## config.mk

```make
export PLATFORM = ihp-sg13g2
export DESIGN_NAME = pt2262_frame_tx
export DESIGN_NICKNAME = d
export VERILOG_FILES = /design/src/rtl/pt_pkg.sv /design/src/rtl/pt_tick_gen.sv /design/src/rtl/pt2262_frame_tx.sv
export SDC_FILE = /design/constraint.sdc
export NUM_CORES = 1
export LEC_CHECK = 0
export ABC_AREA = 1
export BUFFER_PORTS_ARGS = -buffer_cell sg13g2_buf_2
export CAP_MARGIN = 25
export CORE_MARGIN = 22
export CORE_UTILIZATION = 45
export CTS_CLUSTER_SIZE = 8
export DETAILED_ROUTE_END_ITERATION = 12
export PLACE_DENSITY = 0.71
export SYNTH_ARGS = -nofsm -noshare
export SYNTH_HDL_FRONTEND = slang
export SYNTH_SLANG_ARGS = --single-unit
```

## constraint.sdc

```tcl
create_clock -name clk -period 1.7 [get_ports clk]
set_input_delay 0.17 -clock clk [delete_from_list [all_inputs] [get_ports clk]]
set_output_delay 0.17 -clock clk [all_outputs]
set_load 0.02 [all_outputs]
```

## src/rtl/pt_pkg.sv

```systemverilog
// pt_pkg: trit encodings, alpha waveforms, sync lengths and FSM states for the PT2262 encoder.
package pt_pkg;
  localparam logic [1:0] PT_ZERO = 2'b00;
  localparam logic [1:0] PT_ONE = 2'b01;
  localparam logic [1:0] PT_FLOAT = 2'b10;
  localparam logic [31:0] W_ZERO = 32'hF000_F000;
  localparam logic [31:0] W_ONE = 32'hFFF0_FFF0;
  localparam logic [31:0] W_FLOAT = 32'hF000_FFF0;
  localparam int SYNC_H = 4;
  localparam int SYNC_L = 124;
  typedef enum logic [1:0] {S_IDLE, S_DATA, S_SYNC} state_e;
endpackage

```

## src/rtl/pt_tick_gen.sv

```systemverilog
// pt_tick_gen: CLK_DIV prescaler emitting a 1-cycle alpha tick, restartable at count 0.
module pt_tick_gen #(
  parameter int CLK_DIV = 1
) (
  input  logic clk,
  input  logic rst,
  input  logic restart,
  output logic tick
);
  localparam int W = CLK_DIV > 1 ? $clog2(CLK_DIV) : 1;
  logic [W-1:0] cnt_q;
  assign tick = cnt_q == W'(CLK_DIV - 1);
  always_ff @(posedge clk)
    if (rst || restart || tick) cnt_q <= '0;
    else cnt_q <= cnt_q + 1'b1;
endmodule

```

## src/rtl/pt2262_frame_tx.sv

```systemverilog
// pt2262_frame_tx: PT2262 frame encoder (trits + sync, repeated); PT_CONT_EN adds a cont input.
module pt2262_frame_tx
  import pt_pkg::*;
#(
  parameter int CLK_DIV = 1,
  parameter int N_TRITS = 12,
  parameter int REPEATS = 4
) (
  input  logic                 clk,
  input  logic                 rst,
  input  logic [2*N_TRITS-1:0] code_in,
  input  logic                 code_valid,
`ifdef PT_CONT_EN
  input  logic                 cont,
`endif
  output logic                 code_ready,
  output logic                 busy,
  output logic                 q,
  output logic                 frame_done
);
  localparam int REPS = REPEATS < 1 ? 1 : REPEATS;
  localparam int TW = N_TRITS > 1 ? $clog2(N_TRITS) : 1;
  localparam int RW = $clog2(REPS + 1);
  state_e state_q, state_d;
  logic [2*N_TRITS-1:0] word_q, word_d;
  logic [TW-1:0] trit_q, trit_d;
  logic [4:0] alpha_q, alpha_d;
  logic [6:0] sync_q, sync_d;
  logic [RW-1:0] rep_q, rep_d;
  logic q_q, q_d, busy_q, ready_q;
  logic tick, accept, last, go_on, sync_end, cont_w;
  logic [1:0] trit;
  logic [31:0] pat;
`ifdef PT_CONT_EN
  assign cont_w = cont;
`else
  assign cont_w = 1'b0;
`endif
  pt_tick_gen #(.CLK_DIV(CLK_DIV)) u_tick (.clk(clk), .rst(rst), .restart(accept), .tick(tick));
  assign code_ready = ready_q;
  assign busy = busy_q;
  assign q = q_q;
  assign accept = code_valid && ready_q;
  assign last = rep_q >= RW'(REPS - 1);
  assign go_on = cont_w || !last;
  assign sync_end = state_q == S_SYNC && tick && sync_q == 7'(SYNC_H + SYNC_L - 1);
  assign frame_done = sync_end && !go_on;
  // q is registered from the next-state view so the first alpha appears right after acceptance
  always_comb begin
    state_d = state_q;
    word_d = word_q;
    trit_d = trit_q;
    alpha_d = alpha_q;
    sync_d = sync_q;
    rep_d = rep_q;
    if (state_q == S_IDLE && accept) begin
      state_d = S_DATA;
      word_d = code_in;
      trit_d = '0;
      alpha_d = '0;
      rep_d = '0;
    end else if (state_q == S_DATA && tick) begin
      alpha_d = alpha_q + 5'd1;
      if (alpha_q == 5'd31) begin
        if (trit_q == TW'(N_TRITS - 1)) begin
          state_d = S_SYNC;
          sync_d = '0;
        end else trit_d = trit_q + 1'b1;
      end
    end else if (state_q == S_SYNC && tick) begin
      sync_d = sync_q + 7'd1;
      if (sync_end) begin
        rep_d = last ? RW'(REPS) : rep_q + 1'b1;
        state_d = go_on ? S_DATA : S_IDLE;
        trit_d = '0;
        alpha_d = '0;
      end
    end
    trit = word_d[{trit_d, 1'b0} +: 2];
    pat = trit == PT_ZERO ? W_ZERO : trit == PT_ONE ? W_ONE : W_FLOAT;
    q_d = state_d == S_DATA ? pat[5'd31 - alpha_d] : state_d == S_SYNC && sync_d < 7'(SYNC_H);
  end
  always_ff @(posedge clk)
    if (rst) begin
      state_q <= S_IDLE;
      word_q <= '0;
      trit_q <= '0;
      alpha_q <= '0;
      sync_q <= '0;
      rep_q <= '0;
      q_q <= 1'b0;
      busy_q <= 1'b0;
      ready_q <= 1'b0;
    end else begin
      state_q <= state_d;
      word_q <= word_d;
      trit_q <= trit_d;
      alpha_q <= alpha_d;
      sync_q <= sync_d;
      rep_q <= rep_d;
      q_q <= q_d;
      busy_q <= state_d != S_IDLE;
      ready_q <= state_d == S_IDLE;
    end
endmodule

```

### After elaboration in Yosys (flattened, before gate mapping)

Cells that the tools add are included.

* eq/ne operators: 8
* $lt $le $gt $ge: 3
* shift-type cells: 1
* bitwise operators: 2
* reduce and logical (&&, ||, !) cells: 15
* multiplexer cells: 29
* add/sub/neg operators: 6

Operator list (number)
* 28-bit two-way mux: 2
* 7-bit two-way mux: 5
* 24-bit two-way mux: 1
* 4-bit two-way mux: 6
* 24-bit by 6-bit indexed part select with 2-bit output: 1
* 5-bit two-way mux: 4
* 2-bit two-way mux: 6
* 7-bit by 1-bit adder with 7-bit output (second input constant): 1
* 7-bit equality test (second input constant): 1
* 1-bit logical AND: 7
* 7-bit by 3-bit less-than comparator with 1-bit output (second input constant): 1
* 2-bit by 1-bit equality test with 1-bit output (second input constant): 3
* 2-bit zero test: 3
* 5-bit by 6-bit less-than comparator with 1-bit output (second input constant): 1
* 5-bit by 1-bit adder with 5-bit output (second input constant): 1
* 1-bit binary-select mux with 5-bit select: 1
* 5-bit equality test (second input constant): 1
* 5-bit subtractor (first input constant): 1
* 4-bit by 1-bit adder with 4-bit output (second input constant): 1
* 2-bit equality test (second input constant): 2
* 4-bit equality test (second input constant): 1
* 3-bit by 1-bit adder with 3-bit output (second input constant): 1
* 3-bit by 2-bit greater-or-equal comparator with 1-bit output (second input constant): 1
* 1-bit two-way mux: 3
* 7 further kinds: 9

* logic and storage cells: 74
* output and inout bits: 4
* input bits: 27
* bits in registers: 49

### Logic depth before layout (Yosys ltp)

Gate-level depths: netlist of run 1.

* depth after elaboration: 14
* mapped depth: 20
* mapped depth without buffers: 19

### Modules after synthesis

From an unflattened synthesis of run 1, not the netlist that was laid out.

* cell total of the unflattened synthesis: 327
* area total of the unflattened synthesis: 4775.5 um^2

By module, submodules not included
* pt2262_frame_tx: seq. area each 2351.5 um^2, instances 1, area each 4704.7 um^2, cells each 323
* pt_tick_gen: seq. area each 49.0 um^2, instances 1, area each 70.8 um^2, cells each 4

### Worst setup path before layout of run 1

OpenSTA, ideal clock, no wires.

* path type: flip-flop to flip-flop
* from: register state_q[1]
* to: register q_q, in the netlist q
* slack: 246 ps
* cell stages (with the launch flop): 17
* period minus slack after synthesis: 1454 ps
* data arrival time: 1333 ps
* required time: 1579 ps
* library setup time: 121 ps
* path buffers: 2
* path through: dfrbpq_1 inv_4 nor3_2 nand3_1 nor3_2 nand3_1 buf_4 buf_8 a21oi_1 nand2_1 a21oi_1 nor2_2 nor2_2 nand2_2 nand2_2 nand2_2 a21oi_2

* cells in the longest elaborated chain, start to end: 14
* elaborated cells between the ends (all ways): 38
* those cells by class: 1 x add/sub; 1 x order compare; 5 x eq/ne; 1 x shift; 23 x mux; 7 x reduce/logical

Ends and longest elaborated chain
* from (decl): RTL line pt2262_frame_tx.sv:24 `state_e state_q, state_d;`
* from (signal assigned): RTL line pt2262_frame_tx.sv:95 `state_q <= state_d;`
* 2-bit equality test: RTL line pt2262_frame_tx.sv:46, pt2262_frame_tx.sv:70
* 1-bit logical AND: RTL line pt2262_frame_tx.sv:46, pt2262_frame_tx.sv:70
* 1-bit logical AND: RTL line pt2262_frame_tx.sv:46 `assign sync_end = state_q == S_SYNC && tick && sync_q == 7'(SYNC_H + SYNC_L - 1);`
* 4-bit two-way mux: RTL line pt2262_frame_tx.sv:72 `if (sync_end) begin`
* 4-bit two-way mux: RTL line pt2262_frame_tx.sv:70 `end else if (state_q == S_SYNC && tick) begin`
* 4-bit two-way mux: RTL line pt2262_frame_tx.sv:62 `end else if (state_q == S_DATA && tick) begin`
* 4-bit two-way mux: RTL line pt2262_frame_tx.sv:56 `if (state_q == S_IDLE && accept) begin`
* 24-bit by 6-bit indexed part select with 2-bit output: RTL line pt2262_frame_tx.sv:79 `trit = word_d[{trit_d, 1'b0} +: 2];`
* 2-bit by 1-bit equality test with 1-bit output: RTL line pt2262_frame_tx.sv:80 `pat = trit == PT_ZERO ? W_ZERO : trit == PT_ONE ? W_ONE : W_FLOAT;`
* 28-bit two-way mux (2 in series): RTL line pt2262_frame_tx.sv:80
* 1-bit binary-select mux with 5-bit select: RTL line pt2262_frame_tx.sv:81 `q_d = state_d == S_DATA ? pat[5'd31 - alpha_d] : state_d == S_SYNC && sync_d < 7'(SYNC_H);`
* 1-bit two-way mux (not written as such): RTL line pt2262_frame_tx.sv:81
* 1-bit two-way mux *: RTL line pt2262_frame_tx.sv:81
* to (signal assigned): RTL line pt2262_frame_tx.sv:101 `q_q <= q_d;`
* to (decl): RTL line pt2262_frame_tx.sv:30 `logic q_q, q_d, busy_q, ready_q;`

Every way passes the cells marked *; elsewhere a longest branch is shown, timed or not. The select of a mux whose other input is x is not followed.
A chain may end at the register's enable or synchronous reset.

### Worst setup path in the final report of run 1

Ends and elaborated chain as after synthesis.

==> impl_metrics.toml, run 1 <==
[floorplan]
die_w_um = 149
num_rows = 27
core_area_mm2 = 0.0107
start_util_pct = 46.4
ios = 31
nWellTaps = 0
dieHeight_um = 149
die-area_mm2 = 0.0222

[place]
place.gp.congestion = 0.491
portBuffers = 30
hpwlAfterDp_um = 6780

[drt]
vias = 2258
dr.pass1.iters = 4
avgViaCountPerCell = 5.02
ant_nets = 0
wl_per_cell_um = 18.7
drcViolationCount = 0
routed_wl_um = 8400
drtIter0Drc = 132

[sta]
finalCritPeriodShare_pct = 99.5
fin_skew_ns = 0.00601
worstMarginPinSlew_ns = 0.189
fmax_ghz = 0.591
finalSetupViolCount = 0
finalHoldViolCount = 0
whs_ns = 0.120
drv_fanout = 0
final_max_slew_viol_count = 0
tns_ns = 0
relSlewSlack_pct = 92.5
period_minus_slack_ns = 1.69
rsz0062_at_grt = "true"

[finish]
syn_to_final_growth_pct = 17.7
multi_input_area_mm2 = 0.00220
final_nets = 472
post-route-util_pct = 54.6
seqCellArea_mm2 = 0.00240
antennaDiodeCount = 0
drive_above_1_share_pct = 14.2
fillerInstances = 643

[synth]
yosysUniqueCellTypes = 31
synth_common_cells = "nor2_1 (56), nand2_1 (50), dfrbpq_1 (49), inv_1 (30), o21ai_1 (20)"
yosys_register_bits = 49
synth.most_common_cell = "nor2_1"
yosysSeqAreaShare_pct = 48.4
netlist_area_mm2 = 0.00496
synth_warnings = 1
avgSynthCellArea_um2 = 14.6
synth_top_area_share_pct = 48.4
synth_cells = 340
synth-main-ff-cell = "dfrbpq_1"
yosysTopAreaCell = "dfrbpq_1"
synthTopCellsByArea = "dfrbpq_1 (48%), nor2_1 (8.2%), nand2_1 (7.3%)"

[grt]
grt_pass1_wl_um = 13500
grt_antenna_before_repair = 0
grt_overflow = 0
grt_max_degree = 9
grt_usage_pct = 5.43
grt_pass1_vias = 2316

[power]
peakVddDrop_uv = 4260
p_leak_nw = 319
power_density_mw_per_mm2 = 418

[flow_run]
max_cap_violations = 0

[clock_network]
cts_max_level = 3
cts_sinks = 49
cts_root_buf = "buf_4"
clk_path_buf_depth = 2
ctsHoldBuffers = 0
cts_buffers = 9
tritoncts = "built"
cts.clk_slew.worst_paths_ns = 0.05
clk_latency_ns = 0.23

[critical_path]
critPathArrivalTime_ns = 1.80
worstSetupPathType = "reg2reg"
required_ns = 1.81
cp_max_fo = 8
crit_path_end_kind = "flip-flop"
cp-start-kind = "flip-flop"

[run_status]
run_status = "finished, final reports clean"

[worst_hold_path]
hold_class = "in2reg"
## per-layer routing
| metal | part of all wire (%) | routed length, µm | track usage (%) | vias to the layer above |
|---|---|---|---|---|
| Metal1 | - | - | - | 1283 |
| Metal2 | 57 | 4800 | 14.3 | 940 |
| Metal3 | 41 | 3470 | 8.17 | 35 |
| Metal4 | 1.5 | 127 | 0 | 0 |
| Metal5 | 0 | 0 | 0 | - |
## worst max-delay path, stage by stage (launching register included)
cell      delay, ns
dfrbpq_1       0.22
inv_4          0.04
nor3_2         0.08
nand3_1        0.18
nor3_2         0.12
nand3_1        0.12
buf_4          0.13
buf_2          0.11
a21oi_1        0.07
nand2_1        0.08
nand2_1        0.05
nand2_1        0.05
nand2_1        0.04
nor2b_1        0.04
nor2_2         0.05
nand2_2        0.05
nand2_2        0.03
nand2_2        0.05
a21oi_2        0.06
## stage by stage
step | std cells | cell area [µm²] | setup slack (ns) | power (W)
floorplan | 388 | 5300 | 0.246 | 0.00190
finish | 450 | 5830 | 0.00821 | 0.00244
detailed placement | 432 | 5650 | 0.0303 | 0.00199
CTS | 448 | 5820 | 0.0131 | 0.00246
global route | 450 | 5830 | -0.170 | 0.00254
global placement | 432 | 5650 | 0.0909 | 0.00199
## flip-flops by register name (all words and copies together) (netlist names)
| register | cells |
|---|---|
| busy | 1 |
| alpha_q | 5 |
| trit_q | 4 |
| state_q | 2 |
| sync_q | 7 |
| word_q | 24 |
| u_tick.cnt_q | 1 |
| rep_q | 3 |
| code_ready | 1 |
| q | 1 |
## power breakdown
part	internal [W]	total, W	switching [W]
logic	0.000140	0.000314	0.000174
clock network	0.000208	0.000469	0.000261
registers	0.00164	0.00166	0.0000155
## cells by family after synthesis
kind of cell,count (synthesis),share of synthesized area (%)
AO/OA/AOI/OAI,42,8.05
XOR/XNOR,1,0.293
buffers and inverters,45,6.77
flip-flops,49,48.4
multiplexers,11,4.03
other,2,0.293
AND/OR/NAND/NOR,190,32.1
## layout make-up
| type | instances | area share [%] |
|---|---|---|
| inverter | 32 | 3.11 |
| tie | 50 | 6.22 |
| clock inverter | 7 | 0.653 |
| timing repair buffer | 59 | 8.81 |
| multi-input combinational | 244 | 37.8 |
| sequential | 49 | 41.2 |
| clock buffer | 9 | 2.24 |
## final timing paths
path,from,end,slack (ns),depth (start not counted)
max,state_q[1],q,0.008,18
min,rst,word_q[4],0.12,2
max reg2reg,state_q[1],q,0.008,18
min reg2reg,sync_q[1],sync_q[1],0.29,2
## cell usage in the layout, fill, tap and decap left out, types with 2 or more instances in the layout
master / n
nor3_1: 10
nand3b_1: 4
nand2_1: 50
mux2_1: 11
and2_1: 15
buf_2: 34
buf_4: 10
nor2_2: 5
tiehi: 49
dfrbpq_1: 49
nor2b_1: 9
a21oi_2: 3
nor2_1: 56
nand3_1: 12
inv_1: 37
o21ai_1: 20
a21oi_1: 18
buf_1: 23
nand2b_1: 17
nor3_2: 2
nand2_2: 6
## repair_timing
action / 4_1_cts / 5_1_grt
setup buffers: 0 / 2
hold endpoints to repair: 0 / 0
setup endpoints to repair: 0 / 3
gates resized for setup: 0 / 1
Note: power is estimated with default switching activity, not from simulation.
==> run 2, diff against run 1 <==
--- a/config.mk
+++ b/config.mk
@@ -12,7 +12,6 @@
 export CORE_UTILIZATION = 45
 export CTS_CLUSTER_SIZE = 8
 export DETAILED_ROUTE_END_ITERATION = 12
-export PLACE_DENSITY = 0.71
 export SYNTH_ARGS = -nofsm -noshare
 export SYNTH_HDL_FRONTEND = slang
 export SYNTH_SLANG_ARGS = --single-unit
==> impl_metrics.toml, run 2 (synthesis gave the netlist of run 1 again) <==
[run_status]
run_status = "finished, final reports clean"

[sta]
layout_setup_ws_ns = 0.0945
rsz0062_at_grt = "true"
period_minus_slack_ns = 1.61
relSlewSlack_pct = 92.1
worstMarginPinSlew_ns = 0.199
finalCritPeriodShare_pct = 94.4
final_max_slew_viol_count = 0
fmax_ghz = 0.623
fin_skew_ns = 0.00499
finalSetupViolCount = 0
finalHoldViolCount = 0
drv_fanout = 0

[power]
p_leak_nw = 313
power.total_w = 0.00244
peakVddDrop_uv = 10100
power_density_mw_per_mm2 = 409

[floorplan]
ios = 31
nWellTaps = 0
num_rows = 27
start_util_pct = 46.4
die-area_mm2 = 0.0222
dieHeight_um = 149
die_w_um = 149
core_area_mm2 = 0.0107

[grt]
grt_pass1_vias = 2334
grt_overflow = 0
grt_usage_pct = 5.35
grt_pass1_wl_um = 13500
grt_antenna_before_repair = 0
grt_max_degree = 9

[finish]
post-route-util_pct = 55.9
fillerInstances = 636
drive_above_1_share_pct = 17.6
syn_to_final_growth_pct = 20.4
antennaDiodeCount = 0
top_register = "word_q"
final_nets = 482
largest_reg_flops = 24
final_cell_mix = "nor2_1 (53), nand2_1 (49), tiehi (49)"
layout_commonest_cell = "nor2_1"
reg.largest.list = "word_q: 24 flops, sync_q: 7 flops, alpha_q: 5 flops"

[drt]
wl_per_cell_um = 18.4
dr.pass1.iters = 4
routed_wl_um = 8480
avgViaCountPerCell = 4.97
ant_nets = 0
drtIter0Drc = 100
vias = 2284
drcViolationCount = 0

[clock_network]
cts.clk_slew.worst_paths_ns = 0.05
cts_sinks = 49
cts_max_level = 3
tritoncts = "built"
cts_root_buf = "buf_4"
clk_path_buf_depth = 2
ctsHoldBuffers = 0
clk_latency_ns = 0.23
cts_buffers = 9

[place]
dp_slack_ns = 0.0480
place.gp.congestion = 0.485
hpwlAfterDp_um = 6640
portBuffers = 30

[critical_path]
crit_path_max_incr_delay_ns = 0.20
crit_path_end_kind = "flip-flop"
required_ns = 1.82
cp-start-kind = "flip-flop"
cp_max_fo = 7
crit_path_top_delay_cell = "dfrbpq_2"
critPathArrivalTime_ns = 1.72
worstSetupPathType = "reg2reg"
path_cells = "inv_4, nor3_2, nand3_1, nor3_2, nand3_1, buf_4, nand2_2, nor2_2, nand2_1, nand2_1, nand2_1, nand3_1, nand2_1, nand2_2, nand2_2, nand2_2, a21oi_2"

[worst_hold_path]
hold_class = "in2reg"

[flow_run]
max_cap_violations = 0
[run 2: cell types whose count changed in the layout (fill, tap and decap cells not counted)]
cell | before | now
a21oi_1 | 18 | 17
nand2_2 | 6 | 7
nand2_1 | 50 | 49
dfrbpq_2 | 0 | 2
nor2b_2 | 1 | 3
a21oi_2 | 3 | 4
dfrbpq_1 | 49 | 47
buf_1 | 23 | 25
nor2_2 | 5 | 8
buf_4 | 10 | 13
buf_2 | 34 | 39
nor2_1 | 56 | 53
nor2b_1 | 9 | 7
[run 2: critical path: cells and delay by family (launching register included)]
family	cells	cell delay [ns]
buffers and inverters	2	0.15
flip-flops	1	0.20
AND/OR/NAND/NOR	14	1.07
AO/OA/AOI/OAI	1	0.05
[run 2: repair_timing]
item	in CTS	in global routing
setup endpoints to repair	1	3
gates cloned	0	0
gates resized for setup	1	17
setup buffers	0	13
pin swaps	0	8
[run 2: path summary, 6_finish.rpt]
kind	startpoint	endpoint	slack, ns	cells after the start
worst max-delay path	state_q[1]	q	0.09	17
worst min-delay path	rst	sync_q[3]	0.13	2
worst max register to register	state_q[1]	q	0.09	17
worst min register to register	sync_q[1]	sync_q[1]	0.29	2
[run 2: area by class of cell]
| type | instances | area, µm² | share of cell area (%) |
|---|---|---|---|
| sequential | 49 | 2400 | 40.3 |
| multi-input combinational | 244 | 2230 | 37.4 |
| timing repair buffer | 69 | 617 | 10.3 |
| tie | 50 | 363 | 6.08 |
| inverter | 32 | 181 | 3.04 |
| clock buffer | 9 | 131 | 2.19 |
| clock inverter | 7 | 38.1 | 0.639 |
[run 2: through the flow]
stage	hold slack [ns]	setup TNS, ns	std cells	cell area (µm²)
floorplan	0.265	0	388	5300
global placement	0.284	0	431	5640
detailed placement	0.284	0	431	5640
CTS	0.115	0	447	5810
global route	0.109	-0.0734	460	5970
finish	0.130	0	460	5970
[run 2: layer usage]
metal | track usage [%] | routed length (µm)
Metal3 | 7.98 | 3540
Metal2 | 14.2 | 4840
Metal4 | 0 | 95
Metal5 | 0 | 0
[run 2: power breakdown]
part | total [W] | switching (W) | internal [W]
sequential | 0.00166 | 0.0000144 | 0.00164
combinational | 0.000323 | 0.000174 | 0.000149
clock | 0.000463 | 0.000255 | 0.000207
total | 0.00244 | 0.000444 | 0.00200
==> run 3, diff against run 2 <==
--- a/config.mk
+++ b/config.mk
@@ -12,6 +12,7 @@
 export CORE_UTILIZATION = 45
 export CTS_CLUSTER_SIZE = 8
 export DETAILED_ROUTE_END_ITERATION = 12
+export PLACE_DENSITY = 0.66
 export SYNTH_ARGS = -nofsm -noshare
 export SYNTH_HDL_FRONTEND = slang
 export SYNTH_SLANG_ARGS = --single-unit
==> impl_metrics.toml, run 3 (synthesis gave the netlist of run 1 again) <==
[sta]
fin_skew_ns = 0.00490
rsz0062_at_grt = "true"
period_minus_slack_ns = 1.63
worstMarginPinSlew_ns = 0.199
relSlewSlack_pct = 92.1
finalCritPeriodShare_pct = 95.8
finalSetupViolCount = 0
finalHoldViolCount = 0
fmax_ghz = 0.614
drv_fanout = 0
final_max_slew_viol_count = 0

[critical_path]
crit_family = "simple AND/OR/NAND/NOR gates"
crit_path_max_incr_delay_ns = 0.20
required_ns = 1.81
cpMostUsedCell = "nand2_2"
worstSetupPathType = "reg2reg"
crit_path_end_kind = "flip-flop"
cp-start-kind = "flip-flop"
crit_path_top_delay_cell = "dfrbpq_2"
path_cells = "inv_1, nand4_1, buf_8, buf_2, buf_4, buf_1, mux2_1, nor2_1, a21oi_1, nand2_2, nand2_2, nand2_1, nand2_1, nor2b_1, nor2_2, nand2_2, nand2_2, nand2_2, a21oi_2"
critPathArrivalTime_ns = 1.74
path_buf_inv = 5
cp_max_fo = 8

[place]
place.gp.congestion = 0.495
portBuffers = 30
place_area_mm2 = 0.00572
hpwlAfterDp_um = 6690

[clock_network]
cts.clk_slew.worst_paths_ns = 0.05
clk_path_buf_depth = 2
cts_buffers = 9
tritoncts = "built"
cts_max_level = 3
cts_sinks = 49
cts_root_buf = "buf_4"
clk_latency_ns = 0.23

[finish]
syn_to_final_growth_pct = 22.1
layout_commonest_cell = "nor2_1"
post-route-util_pct = 56.7
fillerInstances = 630
fin_area_mm2 = 0.00605
final_cell_mix = "nor2_1 (56), tiehi (49), dfrbpq_1 (48)"
drive_above_1_share_pct = 16.6
antennaDiodeCount = 0
reg.largest.list = "word_q: 24 flops, sync_q: 7 flops, alpha_q: 5 flops"
top_register = "word_q"
final_nets = 492
largest_reg_flops = 24

[drt]
routed_wl_um = 8630
vias = 2337
ant_nets = 0
avgViaCountPerCell = 4.97
drtIter0Drc = 73
wl_per_cell_um = 18.4
dr.pass1.iters = 4
drcViolationCount = 0

[grt]
grt_antenna_before_repair = 0
grt_max_degree = 9
grt_usage_pct = 5.51
grt_overflow = 0
grt_pass1_wl_um = 13800
grt_pass1_vias = 2422

[power]
peakVddDrop_uv = 14200
p_sw_w = 0.000457
swShare_pct = 18.5
power_frac_seq_pct = 67.2
clockPowerShare_pct = 19.0
p_int_w = 0.00201
p_leak_nw = 309
power_density_mw_per_mm2 = 407
combPwrFrac_pct = 13.8

[floorplan]
die-area_mm2 = 0.0222
num_rows = 27
ios = 31
dieHeight_um = 149
start_util_pct = 46.4
die_w_um = 149
core_area_mm2 = 0.0107
nWellTaps = 0

[run_status]
run_status = "finished, final reports clean"

[worst_hold_path]
hold_class = "in2reg"

[flow_run]
max_cap_violations = 0
==> run 3: cell count changes in the layout (fill, tap and decap cells not counted), moves of 2 or more <==
cell     delta
nand2_2     +3
buf_1      +10
nand2_1     -3
nor2_2      -3
nor2_1      +3
buf_8       +2
==> run 3: final cells by class <==
type                            count  area (µm²)  share of cell area (%)
Sequential cell                    49        2400                    39.7
Multi-Input combinational cell    244        2220                    36.7
Clock buffer                        9         131                    2.16
Clock inverter                      7        38.1                   0.630
Inverter                           32         181                    3.00
Tie cell                           50         363                    6.00
Timing Repair Buffer               79         713                    11.8
==> run 3: power groups by stage <==
stage	sequential [W]	combinational (W)	clock (W)
3_5_place_dp	0.00168	0.000319	0
6_report	0.00165	0.000339	0.000469
2_1_floorplan	0.00168	0.000225	0
4_1_cts	0.00165	0.000325	0.000498
5_1_grt	0.00165	0.000380	0.000529
3_3_place_gp	0.00168	0.000316	0
==> run 3: final timing paths <==
path | from | to | slack (ns) | cells after the start
max reg2reg | state_q[0] | q | 0.07 | 19
min reg2reg | sync_q[1] | sync_q[1] | 0.30 | 2
min | rst | sync_q[3] | 0.12 | 2
max | state_q[0] | q | 0.07 | 19
==> run 3: metal layers <==
metal | global-route usage [%] | up-vias | routed length (µm)
Metal5 | 0 | - | 0
Metal4 | 0.0845 | 0 | 204
Metal3 | 8.65 | 40 | 3600
Metal2 | 13.9 | 975 | 4820
Metal1 | - | 1322 | -
==> run 3: metrics by stage <==
step | setup WS [ns] | instances | TNS, ns | hold WS [ns] | total power (W)
final | 0.0712 | 470 | 0 | 0.121 | 0.00246
after global routing | -0.0464 | 470 | -0.0472 | 0.107 | 0.00256
after CTS | 0.00446 | 457 | 0 | 0.114 | 0.00248
after detailed placement | -0.0376 | 438 | -0.0376 | 0.285 | 0.00200
after global placement | 0.0255 | 437 | 0 | 0.282 | 0.00199
after floorplan | 0.246 | 388 | 0 | 0.265 | 0.00190
==> run 3: repair_timing <==
| action | 4_1_cts | 5_1_grt |
|---|---|---|
| endpoints found under the setup margin | 1 | 2 |
| hold buffers | 0 | 0 |
| endpoints found under the hold margin | 0 | 0 |
| resized for setup | 1 | 15 |
| setup buffers | 3 | 13 |
| pin swaps | 3 | 5 |
